==> config.mk <==
export PLATFORM = ihp-sg13g2
export DESIGN_NAME = skid_stage_reg
export DESIGN_NICKNAME = d
export VERILOG_FILES = /design/src/rtl/pipe_pkg.sv /design/src/rtl/en_reg.sv /design/src/rtl/skid_stage_reg.sv
export SDC_FILE = /design/constraint.sdc
export NUM_CORES = 1
export LEC_CHECK = 0
export ABC_AREA = 1
export BUFFER_PORTS_ARGS = -buffer_cell sg13g2_buf_2
export CAP_MARGIN = 20
export CORE_MARGIN = 17
export CORE_UTILIZATION = 52
export DETAILED_ROUTE_END_ITERATION = 8
export GPL_TIMING_DRIVEN = 1
export HOLD_SLACK_MARGIN = 0.03
export PLACE_DENSITY = 0.9
export REMOVE_ABC_BUFFERS = 1
export SLEW_MARGIN = 10
export SYNTH_ARGS = -nofsm -noshare
export SYNTH_HDL_FRONTEND = slang
export SYNTH_SLANG_ARGS = --single-unit
==> constraint.sdc <==
create_clock -name clk -period 1.1 [get_ports clk]
set_clock_uncertainty 0.15 [all_clocks]
set_input_delay 0.11 -clock clk [delete_from_list [all_inputs] [get_ports clk]]
set_output_delay 0.11 -clock clk [all_outputs]
set_load 0.02 [all_outputs]
==> src/rtl/pipe_pkg.sv <==
// Shared pipeline payload widths; stage users pass one of these as WIDTH.
package pipe_pkg;
  localparam int INSTR_W = 32;
  localparam int REG_W   = 5;
  localparam int DATA_W  = 64;
  localparam int CTRL_W  = 1;
endpackage

==> src/rtl/en_reg.sv <==
// Register with load enable and synchronous active-low reset to RESET_VAL.
module en_reg #(
  parameter int               WIDTH     = 1,
  parameter logic [WIDTH-1:0] RESET_VAL = '0
) (
  input  logic             clk,
  input  logic             reset,
  input  logic             load,
  input  logic [WIDTH-1:0] d,
  output logic [WIDTH-1:0] q
);

  logic [WIDTH-1:0] val_q;

  always_ff @(posedge clk) begin
    if (!reset) begin
      val_q <= RESET_VAL;
    end else if (load) begin
      val_q <= d;
    end
  end

  assign q = val_q;

endmodule

==> src/rtl/skid_stage_reg.sv <==
// Pipeline stage register with valid/ready on both sides and a one-entry skid
// buffer, so in_ready is register-derived and throughput stays at one per cycle.
module skid_stage_reg
  import pipe_pkg::*;
#(
  parameter int               WIDTH     = DATA_W,
  parameter logic [WIDTH-1:0] RESET_VAL = '0
) (
  input  logic             clk,
  input  logic             reset,
  input  logic             flush,
  input  logic             in_valid,
  output logic             in_ready,
  input  logic [WIDTH-1:0] in_data,
  output logic             out_valid,
  input  logic             out_ready,
  output logic [WIDTH-1:0] out_data,
  output logic [1:0]       count
);

  logic             main_v_q, main_v_d;
  logic             skid_v_q, skid_v_d;
  logic [WIDTH-1:0] main_d_q, main_d_d;
  logic [WIDTH-1:0] skid_d_q;
  logic             main_load, skid_load;
  logic             accept, pop;

  assign in_ready  = ~skid_v_q;
  assign out_valid = main_v_q;
  assign out_data  = main_d_q;
  assign count     = {1'b0, main_v_q} + {1'b0, skid_v_q};

  assign accept = in_valid & in_ready;
  assign pop    = main_v_q & out_ready;

  always_comb begin
    main_v_d  = main_v_q;
    skid_v_d  = skid_v_q;
    main_load = 1'b0;
    skid_load = 1'b0;
    main_d_d  = in_data;
    if (flush) begin
      // Data registers keep their contents; only the valids are squashed.
      main_v_d = 1'b0;
      skid_v_d = 1'b0;
    end else if (!main_v_q) begin
      if (accept) begin
        main_load = 1'b1;
        main_v_d  = 1'b1;
      end
    end else if (!skid_v_q) begin
      if (pop) begin
        if (accept) begin
          main_load = 1'b1;
        end else begin
          main_v_d = 1'b0;
        end
      end else if (accept) begin
        skid_load = 1'b1;
        skid_v_d  = 1'b1;
      end
    end else if (pop) begin
      main_load = 1'b1;
      main_d_d  = skid_d_q;
      skid_v_d  = 1'b0;
    end
  end

  en_reg #(.WIDTH(WIDTH), .RESET_VAL(RESET_VAL)) u_main_d (
    .clk(clk), .reset(reset), .load(main_load), .d(main_d_d), .q(main_d_q)
  );

  en_reg #(.WIDTH(WIDTH), .RESET_VAL(RESET_VAL)) u_skid_d (
    .clk(clk), .reset(reset), .load(skid_load), .d(in_data), .q(skid_d_q)
  );

  en_reg #(.WIDTH(1), .RESET_VAL(1'b0)) u_main_v (
    .clk(clk), .reset(reset), .load(1'b1), .d(main_v_d), .q(main_v_q)
  );

  en_reg #(.WIDTH(1), .RESET_VAL(1'b0)) u_skid_v (
    .clk(clk), .reset(reset), .load(1'b1), .d(skid_v_d), .q(skid_v_q)
  );

endmodule

==> out/metrics.cfg, run 1 <==
[place]
gp_congestion = 0.497
dp_cells = 1182
numPortBuffers = 136
dpl.hpwl_um = 20700

[cts]
clock_path_buffers = 3
tritoncts = built
numClockSinks = 130
numCtsBuffers = 49
insertion_delay_ps = 370
clk_pin_slew_ps = 30
cts-root-buf = buf_8
htree_levels = 5

[job]
maxCapViolCount = 0

[floorplanning]
die_y_um = 195
die_area_mm2 = 0.0380
die_w_um = 195
tapCellCount = 0
rows = 42
start_util_pct = 52.9
ios = 137
core_mm2 = 0.0255

[worst_hold_path]
min_path_type = input pin to register
hold_path_depth = 5

[status]
outcome = complete, but fails checks
violations = negative hold slack, max-fanout violations, negative setup slack

[timing]
fmax_mhz = 784
rsz0062_at_grt = true
final-setup-viol-count = 132
holdWs_ps = -60.2
setup_slack_ps = -175
post-route-min-period_ps = 1270
worst_slew_pin_slew_ps = 239
drv_fanout = 1
finalCritPeriodShare_pct = 116
hold_viol = 2
maxSlewHeadroom_pct = 90.5
slew_viol_final = 0

[yosys]
yosysSeqAreaShare_pct = 47.3
synth_ff_type = dfrbpq_1
synth_top_area_share_pct = 47.3
syn-mean-instance-area_um2 = 15.7
synthCells = 858
synthesis.area_mm2 = 0.0135
ys_types = 23
ys_warn_count = 1
synth_top_area_cell = dfrbpq_1
synthTopCellsByArea = dfrbpq_1 (47%), nand2_1 (14%), nor2_1 (9.9%)
yosys_register_bits = 130

[grt]
grt_pass1_vias = 7109
gr-total-overflow = 0
grt_start_max_net_pins = 17
gr-usage-all-layers_pct = 11.6
antenna_found_initial = 0
grt_first_pass_wirelength_um = 51000

[detailed_routing]
drt_iter0_drc = 593
antenna_left = 0
metal2_length_um = 21400
drtPass1Iterations = 4
drc_errors = 0
vias_per_cell = 5.61
dr_wl_metal4_um = 2720
vias = 7407
routed_wl_um = 36900
metal3_length_um = 12800
wire_per_inst_um = 27.9

[layout]
fin_cells = 1321
num_antenna_cells = 0
final_cell_mix = nand2_1 (181), buf_2 (156), tiehi (130)
nets = 1390
drive_gt1_share_pct = 48.1
layout_commonest_cell = nand2_1
n_fill_cell = 799
area_growth_syn_to_layout_pct = 55.4

[critical_path]
path_cells = buf_8 -> inv_8 -> nor2_2 -> nor2_2 -> nand2_2 -> buf_8 -> buf_2 -> buf_8 -> nand2b_1 -> nand2_1 -> nor2_2
cp-end-kind = register
cp_max_fo = 7
cpMaxStageDelayCell = dfrbpq_2
critPathMaxStageDelay_ps = 210
path_class = register to register
worstPathRequired_ps = 1200
worstPathArrival_ps = 1380
cp-start-kind = register
rr_worst_depth = 11

[power]
ir_drop_mv = 10.5
power_uw = 14400
power-per-cell-area_mw_per_mm2 = 687
leakage_uw = 0.542

==> worst max-delay path, delay by kind of cell (launching register included) <==
kind | cells | cell delay, ps
and+or+nand+nor | 6 | 380
DFF | 1 | 210
buffers and inverters | 5 | 410
==> routing by layer <==
metal / GRT usage (%) / up-vias / part of all wire (%)
Metal4: 0.790 / 6 / 7.4
Metal1: - / 3540 / -
Metal5: 0 / - / 0.024
Metal2: 33.0 / 3499 / 58
Metal3: 15.0 / 362 / 35
==> final timing paths <==
check                                       to            from  slack (ps)
worst min register to register  u_skid_d.q[15]  u_skid_d.q[15]         160
worst min-delay path                u_main_v.q       out_ready         -60
worst max-delay path            u_main_d.q[29]      u_skid_v.q        -170
worst max register to register  u_main_d.q[29]      u_skid_v.q        -170
==> timing repair <==
action                                  in CTS  in global routing
endpoints found under the hold margin      130                  4
hold buffers                                66                  1
pin swaps                                   20                 41
setup buffers                               15                 10
resized for setup                          159                159
endpoints found under the setup margin     130                133
gates cloned                                 0                  0
==> kinds of logic (layout without fill, tap and decap cells) <==
logic type,Yosys count,after routing,share of synthesized area [%]
buffers and inverters,66,400,9.38
AND/OR/NAND/NOR,659,659,43.1
flip-flops,130,130,47.3
other,1,130,0.0539
XOR/XNOR,1,1,0.108
AO/OA/AOI/OAI,1,1,0.0674
==> per-stage QoR <==
stage	instance area [um^2]	util, %	setup TNS [ps]	worst slack [ps]
floorplan	13200	-	-70780	-648
global placement	16100	63.1	-5090	-95.2
detailed placement	16100	63.1	-8390	-132
CTS	19800	77.8	-5520	-71.9
global route	20900	82.2	-21350	-240
finish	20900	82.2	-11340	-175
==> cell usage after synthesis (4+ instances only) <==
| cell type | instances |
|---|---|
| nand2_1 | 260 |
| nor2_1 | 184 |
| dfrbpq_1 | 130 |
| nand2b_1 | 64 |
| nor2b_2 | 60 |
| nor3_2 | 51 |
| buf_8 | 28 |
| nor2_2 | 16 |
| nor3_1 | 14 |
| buf_1 | 12 |
| buf_4 | 8 |
| buf_16 | 7 |
| inv_1 | 5 |
| nand2_2 | 4 |
| nor2b_1 | 4 |
==> registers in the layout (all words and copies together) (netlist names) <==
signal,flops
u_skid_d.q,64
u_main_d.q,64
u_skid_v.q,1
u_main_v.q,1
==> power breakdown <==
group | switching [uW] | total, uW | internal (uW)
Combinational | 720 | 1450 | 726
Clock | 1890 | 6210 | 4310
Sequential | 71.4 | 6710 | 6640
Total | 2680 | 14400 | 11700
==> layout make-up <==
class                           instances  area, um^2  area share [%]
Clock buffer                           49        1500            7.19
Tie cell                              130         943            4.51
Sequential cell                       130        6370            30.5
Timing Repair Buffer                  340        5380            25.7
Multi-Input combinational cell        661        6640            31.7
Clock inverter                          2        10.9          0.0520
Inverter                                9        72.6           0.347
(Power assumes the default switching activity.)
==> run 2: changes to the inputs <==
- ABC_AREA: 1 -> unset
- CORE_UTILIZATION: 52 -> 50
- PLACE_DENSITY: 0.9 -> 0.89
- SLEW_MARGIN: 10 -> 20
==> run 2 against run 1 <==
The run ends with max-fanout violations, negative setup slack unresolved. Largest power group unchanged. Core utilization decreased by 6.1 points. Area after synthesis decreased by 12%. Routed wire length decreased by 25%. First-iteration DRC count decreased by 47%. Synthesized cell count decreased by 32%. Final cell count decreased by 23%.
==> out/metrics.cfg, run 2 <==
[detailed_routing]
antenna_left = 0
wire_per_inst_um = 27.3
drtPass1Iterations = 5
vias_per_cell = 5.49
drc_errors = 0
drt_iter0_drc = 315
vias = 5598
routed_wl_um = 27800

[yosys]
synth.top_cells.by_count = dfrbpq_1 (130), o21ai_1 (66), and2_1 (65), nand2_1 (65)
ys_types = 24
yosys_register_bits = 130
synthesis.area_mm2 = 0.0119
synthTopCellsByArea = dfrbpq_1 (53%), mux2_1 (9.7%), a21oi_2 (7.7%)
synth_ff_type = dfrbpq_1
synth_top_area_share_pct = 53.5
yosysSeqAreaShare_pct = 53.5
synth_top_area_cell = dfrbpq_1
ys_warn_count = 1
syn-mean-instance-area_um2 = 20.3
synthCells = 587
yosysMostFrequentCell = dfrbpq_1

[power]
p_int_uw = 11500
leakage_uw = 0.549
p_clk_share_pct = 43.8
power_uw = 13900
swShare_pct = 17.4
switching_power_uw = 2420
pwr-share-seq_pct = 48.2
power-per-cell-area_mw_per_mm2 = 785
combPwrFrac_pct = 8.1
ir_drop_mv = 9.22

[critical_path]
path_class = register to register
critPathMaxStageDelay_ps = 220
path_cells = nand2_2 -> or4_1 -> buf_8 -> buf_16 -> mux2_1 -> and2_1
cp-start-kind = register
rr_endpoint = u_skid_d.q[42]
worstPathArrival_ps = 1350
worstPathRequired_ps = 1200
cpMaxStageDelayCell = dfrbpq_2
rr_worst_depth = 6
r2r_start = u_main_v.q
reg2reg_slack_ps = -150
cp_max_fo = 8
cp-end-kind = register

[worst_hold_path]
hold_path_depth = 6
holdCritStartpoint = flush
holdPathEnd = u_main_d.q[33]
min_path_type = input pin to register

[layout]
fin_cells = 1019
final_cell_mix = buf_2 (148), tiehi (130), dfrbpq_1 (128)
final_cell_area_mm2 = 0.0177
nets = 1088
area_growth_syn_to_layout_pct = 48.8
drive_gt1_share_pct = 34.3
layout_commonest_cell = buf_2
num_antenna_cells = 0

[floorplanning]
die_y_um = 188
ios = 137
core_mm2 = 0.0233
die_w_um = 188
tapCellCount = 0
die_area_mm2 = 0.0355
rows = 40
start_util_pct = 51.1

[place]
dpl.hpwl_um = 18500
dp_cells = 896
placed_area_mm2 = 0.0143
pre_cts_ws_ps = -143
numPortBuffers = 136
gp_congestion = 0.502

[grt]
grt_start_max_net_pins = 17
gr-total-overflow = 0
gr-usage-all-layers_pct = 10.3
grt_first_pass_wirelength_um = 41500
antenna_found_initial = 0
grt_pass1_vias = 5936

[timing]
fmax_mhz = 798
slew_viol_final = 0
setup_slack_ps = -154
drv_fanout = 1
worst_slew_pin_slew_ps = 211
hold_viol = 0
finalCritPeriodShare_pct = 114
maxSlewHeadroom_pct = 91.6
final-setup-viol-count = 130
rsz0062_at_grt = true
post-route-min-period_ps = 1250

[cts]
tritoncts = built
numCtsBuffers = 49
numClockSinks = 130
htree_levels = 5
clock_path_buffers = 3
clk_pin_slew_ps = 30
insertion_delay_ps = 370
cts-root-buf = buf_8

[status]
outcome = complete, but fails checks
violations = max-fanout violations, negative setup slack

[job]
maxCapViolCount = 0

[run 2: cell types whose count changed after synthesis, moves of 7 or more]
cell      change
a21oi_1      +64
a21oi_2      +63
and2_1       +65
buf_2         +7
buf_8        -18
mux2_1       +64
nand2_1     -195
nand2b_1     -62
nor2_1      -181
nor2_2       -16
nor2b_2      -60
nor3_1       -14
nor3_2       -51
o21ai_1      +65
[run 2: worst max-delay path by stage]
stage          startpoint        endpoint  slack (ps)  cells after the start
2_1_floorplan  u_main_v.q  u_main_d.q[24]       -2250                      4
3_3_place_gp   u_main_v.q  u_skid_d.q[32]        -100                      6
3_5_place_dp   u_main_v.q  u_skid_d.q[46]        -140                      6
4_1_cts        u_main_v.q  u_main_d.q[27]        -140                      6
5_1_grt        u_main_v.q  u_main_d.q[14]        -230                      7
6_report       u_main_v.q  u_skid_d.q[42]        -150                      6
[run 2: cell families (layout without fill, tap and decap cells)]
family | Yosys count | count (layout) | share of synthesized area (%)
compound gates | 195 | 195 | 17.8
simple gates | 142 | 142 | 9.99
flops | 130 | 130 | 53.5
mux | 64 | 64 | 9.75
buf+inv | 54 | 357 | 8.83
other cells | 1 | 130 | 0.0609
xor+xnor | 1 | 1 | 0.122
[run 2: area by class of cell]
class / instances / area [um^2]
inverter: 2 / 12.7
clock inverter: 2 / 10.9
timing repair buffer: 304 / 4270
sequential: 130 / 6370
tie: 130 / 943
multi-input combinational: 402 / 4610
clock buffer: 49 / 1500
fill: 851 / 5570
[run 2: what timing repair did]
action	CTS	global route
endpoints found under the hold margin	130	0
endpoints found under the setup margin	132	132
gates resized for setup	53	35
hold buffers	68	0
setup buffers	2	2
pin swaps	25	5
[run 2: metrics by stage]
stage                     hold slack, ps  utilization [%]  TNS, ps
after CTS                           26.3             74.6   -12100
final                               68.8             76.1   -14640
after detailed placement             135             61.2   -12490
after global placement               136             61.2    -8350
after floorplan                     45.4                -  -195930
after global routing                60.7             76.1   -21070
[run 2: critical path, delay by kind of cell (launching register included)]
family	cells	cell delay, ps
flops	1	220
simple gates	3	380
mux	1	140
buf+inv	2	230
[run 2: per-layer routing]
| metal | track usage (%) | routed length, um | vias to the layer above |
|---|---|---|---|
| Metal1 | - | - | 2878 |
| Metal2 | 28.3 | 15800 | 2540 |
| Metal3 | 14.3 | 10900 | 180 |
| Metal4 | 0.238 | 1090 | 0 |
| Metal5 | 0 | 0 | - |
[run 2: power groups by stage]
stage | clock network (uW) | logic [uW] | registers, uW
after floorplan | 0 | 331 | 6820
after global placement | 0 | 785 | 6740
after detailed placement | 0 | 800 | 6750
after CTS | 6110 | 1060 | 6700
after global routing | 6370 | 1210 | 6710
final | 6090 | 1120 | 6710
==> run 3: changes to the inputs <==
- CORE_UTILIZATION: 50 -> 51
- CTS_BUF_LIST: unset -> sg13g2_buf_4 sg13g2_buf_8
- PLACE_DENSITY: 0.89 -> 0.9
==> run 3 against run 2 <==
The run still ends with max-fanout violations, negative setup slack unresolved. Fmax down 2.5%. Worst hold slack worse by 4.2 ps. Global-route usage up 0.62 points. Combinational power up 7%. Critical path depth up 2. Register-to-register slack worse by 30 ps. Highest routed layer is now Metal5.
==> out/metrics.cfg, run 3 (synthesized netlist as in run 2, its figures left out) <==
[status]
outcome = complete, but fails checks
violations = max-fanout violations, negative setup slack

[critical_path]
crit_top_cell = buf_1
r2r_start = u_main_v.q
critPathMaxStageDelay_ps = 200
rr_endpoint = u_main_d.q[30]
worstPathRequired_ps = 1120
cpMaxStageDelayCell = dfrbpq_2
reg2reg_slack_ps = -190
cp-start-kind = register
cp-startpoint = u_main_v.q
rr_worst_depth = 8
cp-end-kind = register
worstPathArrival_ps = 1300
path_class = register to register
cp_max_fo = 8
path_cells = buf_1 -> nand2_2 -> buf_1 -> or2_1 -> buf_8 -> buf_4 -> nand2_1 -> a21oi_1

[grt]
grt_first_pass_wirelength_um = 42700
grt_pass1_vias = 5945
gr-total-overflow = 0
antenna_found_initial = 0
gr-usage-all-layers_pct = 10.9
grt_start_max_net_pins = 17

[timing]
setup_slack_ps = -185
fmax_mhz = 778
final-setup-viol-count = 131
finalCritPeriodShare_pct = 117
hold_viol = 0
maxSlewHeadroom_pct = 93.5
slew_viol_final = 0
drv_fanout = 1
worst_slew_pin_slew_ps = 163
rsz0062_at_grt = true
post-route-min-period_ps = 1290

[cts]
clk_pin_slew_ps = 30
cts-root-buf = buf_8
clock_path_buffers = 3
ctsHoldBuffers = 70
numCtsBuffers = 49
tritoncts = built
insertion_delay_ps = 300
htree_levels = 5
numClockSinks = 130

[detailed_routing]
wire_per_inst_um = 28.4
metal2_length_um = 17000
dr_wl_metal4_um = 1110
vias = 5817
drt_iter0_drc = 443
antenna_left = 0
drtPass1Iterations = 4
drc_errors = 0
metal3_length_um = 11600
routed_wl_um = 29700
vias_per_cell = 5.57

[power]
pwr-share-seq_pct = 52.4
switching_power_uw = 2300
ir_drop_mv = 10.7
p_int_uw = 10500
swShare_pct = 18.0
leakage_uw = 0.477
combPwrFrac_pct = 9.4
power-per-cell-area_mw_per_mm2 = 708
p_clk_share_pct = 38.2

[layout]
num_antenna_cells = 0
drive_gt1_share_pct = 37.0
nets = 1114
fin_cells = 1045
layout_commonest_cell = buf_2
final_util_pct = 80.4
area_growth_syn_to_layout_pct = 51.5
final_cell_mix = buf_2 (156), tiehi (130), dfrbpq_1 (128)
final_cell_area_mm2 = 0.0180

[place]
placed_area_mm2 = 0.0144
numPortBuffers = 136
dp_cells = 906
dpl.hpwl_um = 18900
pre_cts_ws_ps = -361
gp_congestion = 0.528

[floorplanning]
die_area_mm2 = 0.0349
die_y_um = 187
core_mm2 = 0.0224
rows = 39
die_w_um = 187
start_util_pct = 53.1
ios = 137
tapCellCount = 0

[job]
maxCapViolCount = 0

[worst_hold_path]
holdPathEnd = u_skid_v.q
min_path_type = input pin to register
holdCritStartpoint = in_valid
hold_path_depth = 6

## run 3: cell count changes in the layout (fill, tap and decap cells not counted), sizes merged
cell	delta
buf	+24
dlygate4sd3	+2
## run 3: timing repair
action | in CTS | in global routing
gates resized for setup | 79 | 54
endpoints found under the hold margin | 130 | 1
setup endpoints to repair | 132 | 132
pin swaps | 52 | 13
gates cloned | 0 | 0
setup buffers | 13 | 6
## run 3: stage by stage
| step | power [uW] | hold WS, ps | setup TNS [ps] |
|---|---|---|---|
| after global placement | 7540 | 135 | -10040 |
| after detailed placement | 7570 | 136 | -16430 |
| after global routing | 13100 | 31.6 | -24890 |
| after CTS | 12700 | -42.2 | -13300 |
| final | 12800 | 64.6 | -17900 |
| after floorplan | 7150 | 45.4 | -195930 |
## run 3: worst max-delay path by stage
| stage | end | depth (start not counted) | slack [ps] |
|---|---|---|---|
| finish | u_main_d.q[30] | 8 | -190 |
| detailed placement | u_main_d.q[28] | 7 | -360 |
| global route | u_main_d.q[32] | 7 | -260 |
| global placement | u_main_d.q[37] | 6 | -150 |
| CTS | u_main_d.q[45] | 6 | -130 |
| floorplan | u_main_d.q[24] | 4 | -2250 |
## run 3: critical path: cells and delay by family (launching register included)
family | cells | cell delay (ps)
AOI/OAI and AO/OA | 1 | 110
buffers and inverters | 4 | 420
DFF | 1 | 200
and+or+nand+nor | 3 | 280
## run 3: routing by layer
metal | share of wire (%) | up-vias | GRT usage [%]
Metal5 | 0.013 | - | 0
Metal2 | 57 | 2720 | 28.9
Metal3 | 39 | 169 | 16.0
Metal1 | - | 2926 | -
Metal4 | 3.7 | 2 | 0.231
## run 3: layout make-up
class,instances,area [um^2]
Sequential cell,130,6370
Timing Repair Buffer,330,4810
Multi-Input combinational cell,402,4740
Fill cell,767,4390
Clock buffer,49,1160
Tie cell,130,943
Inverter,2,12.7
Clock inverter,2,10.9
## run 3: power groups by stage
stage | logic (uW) | registers, uW | clock network (uW)
3_3_place_gp | 808 | 6730 | 0
2_1_floorplan | 331 | 6820 | 0
3_5_place_dp | 826 | 6740 | 0
6_report | 1200 | 6700 | 4880
4_1_cts | 1090 | 6700 | 4890
5_1_grt | 1280 | 6710 | 5120
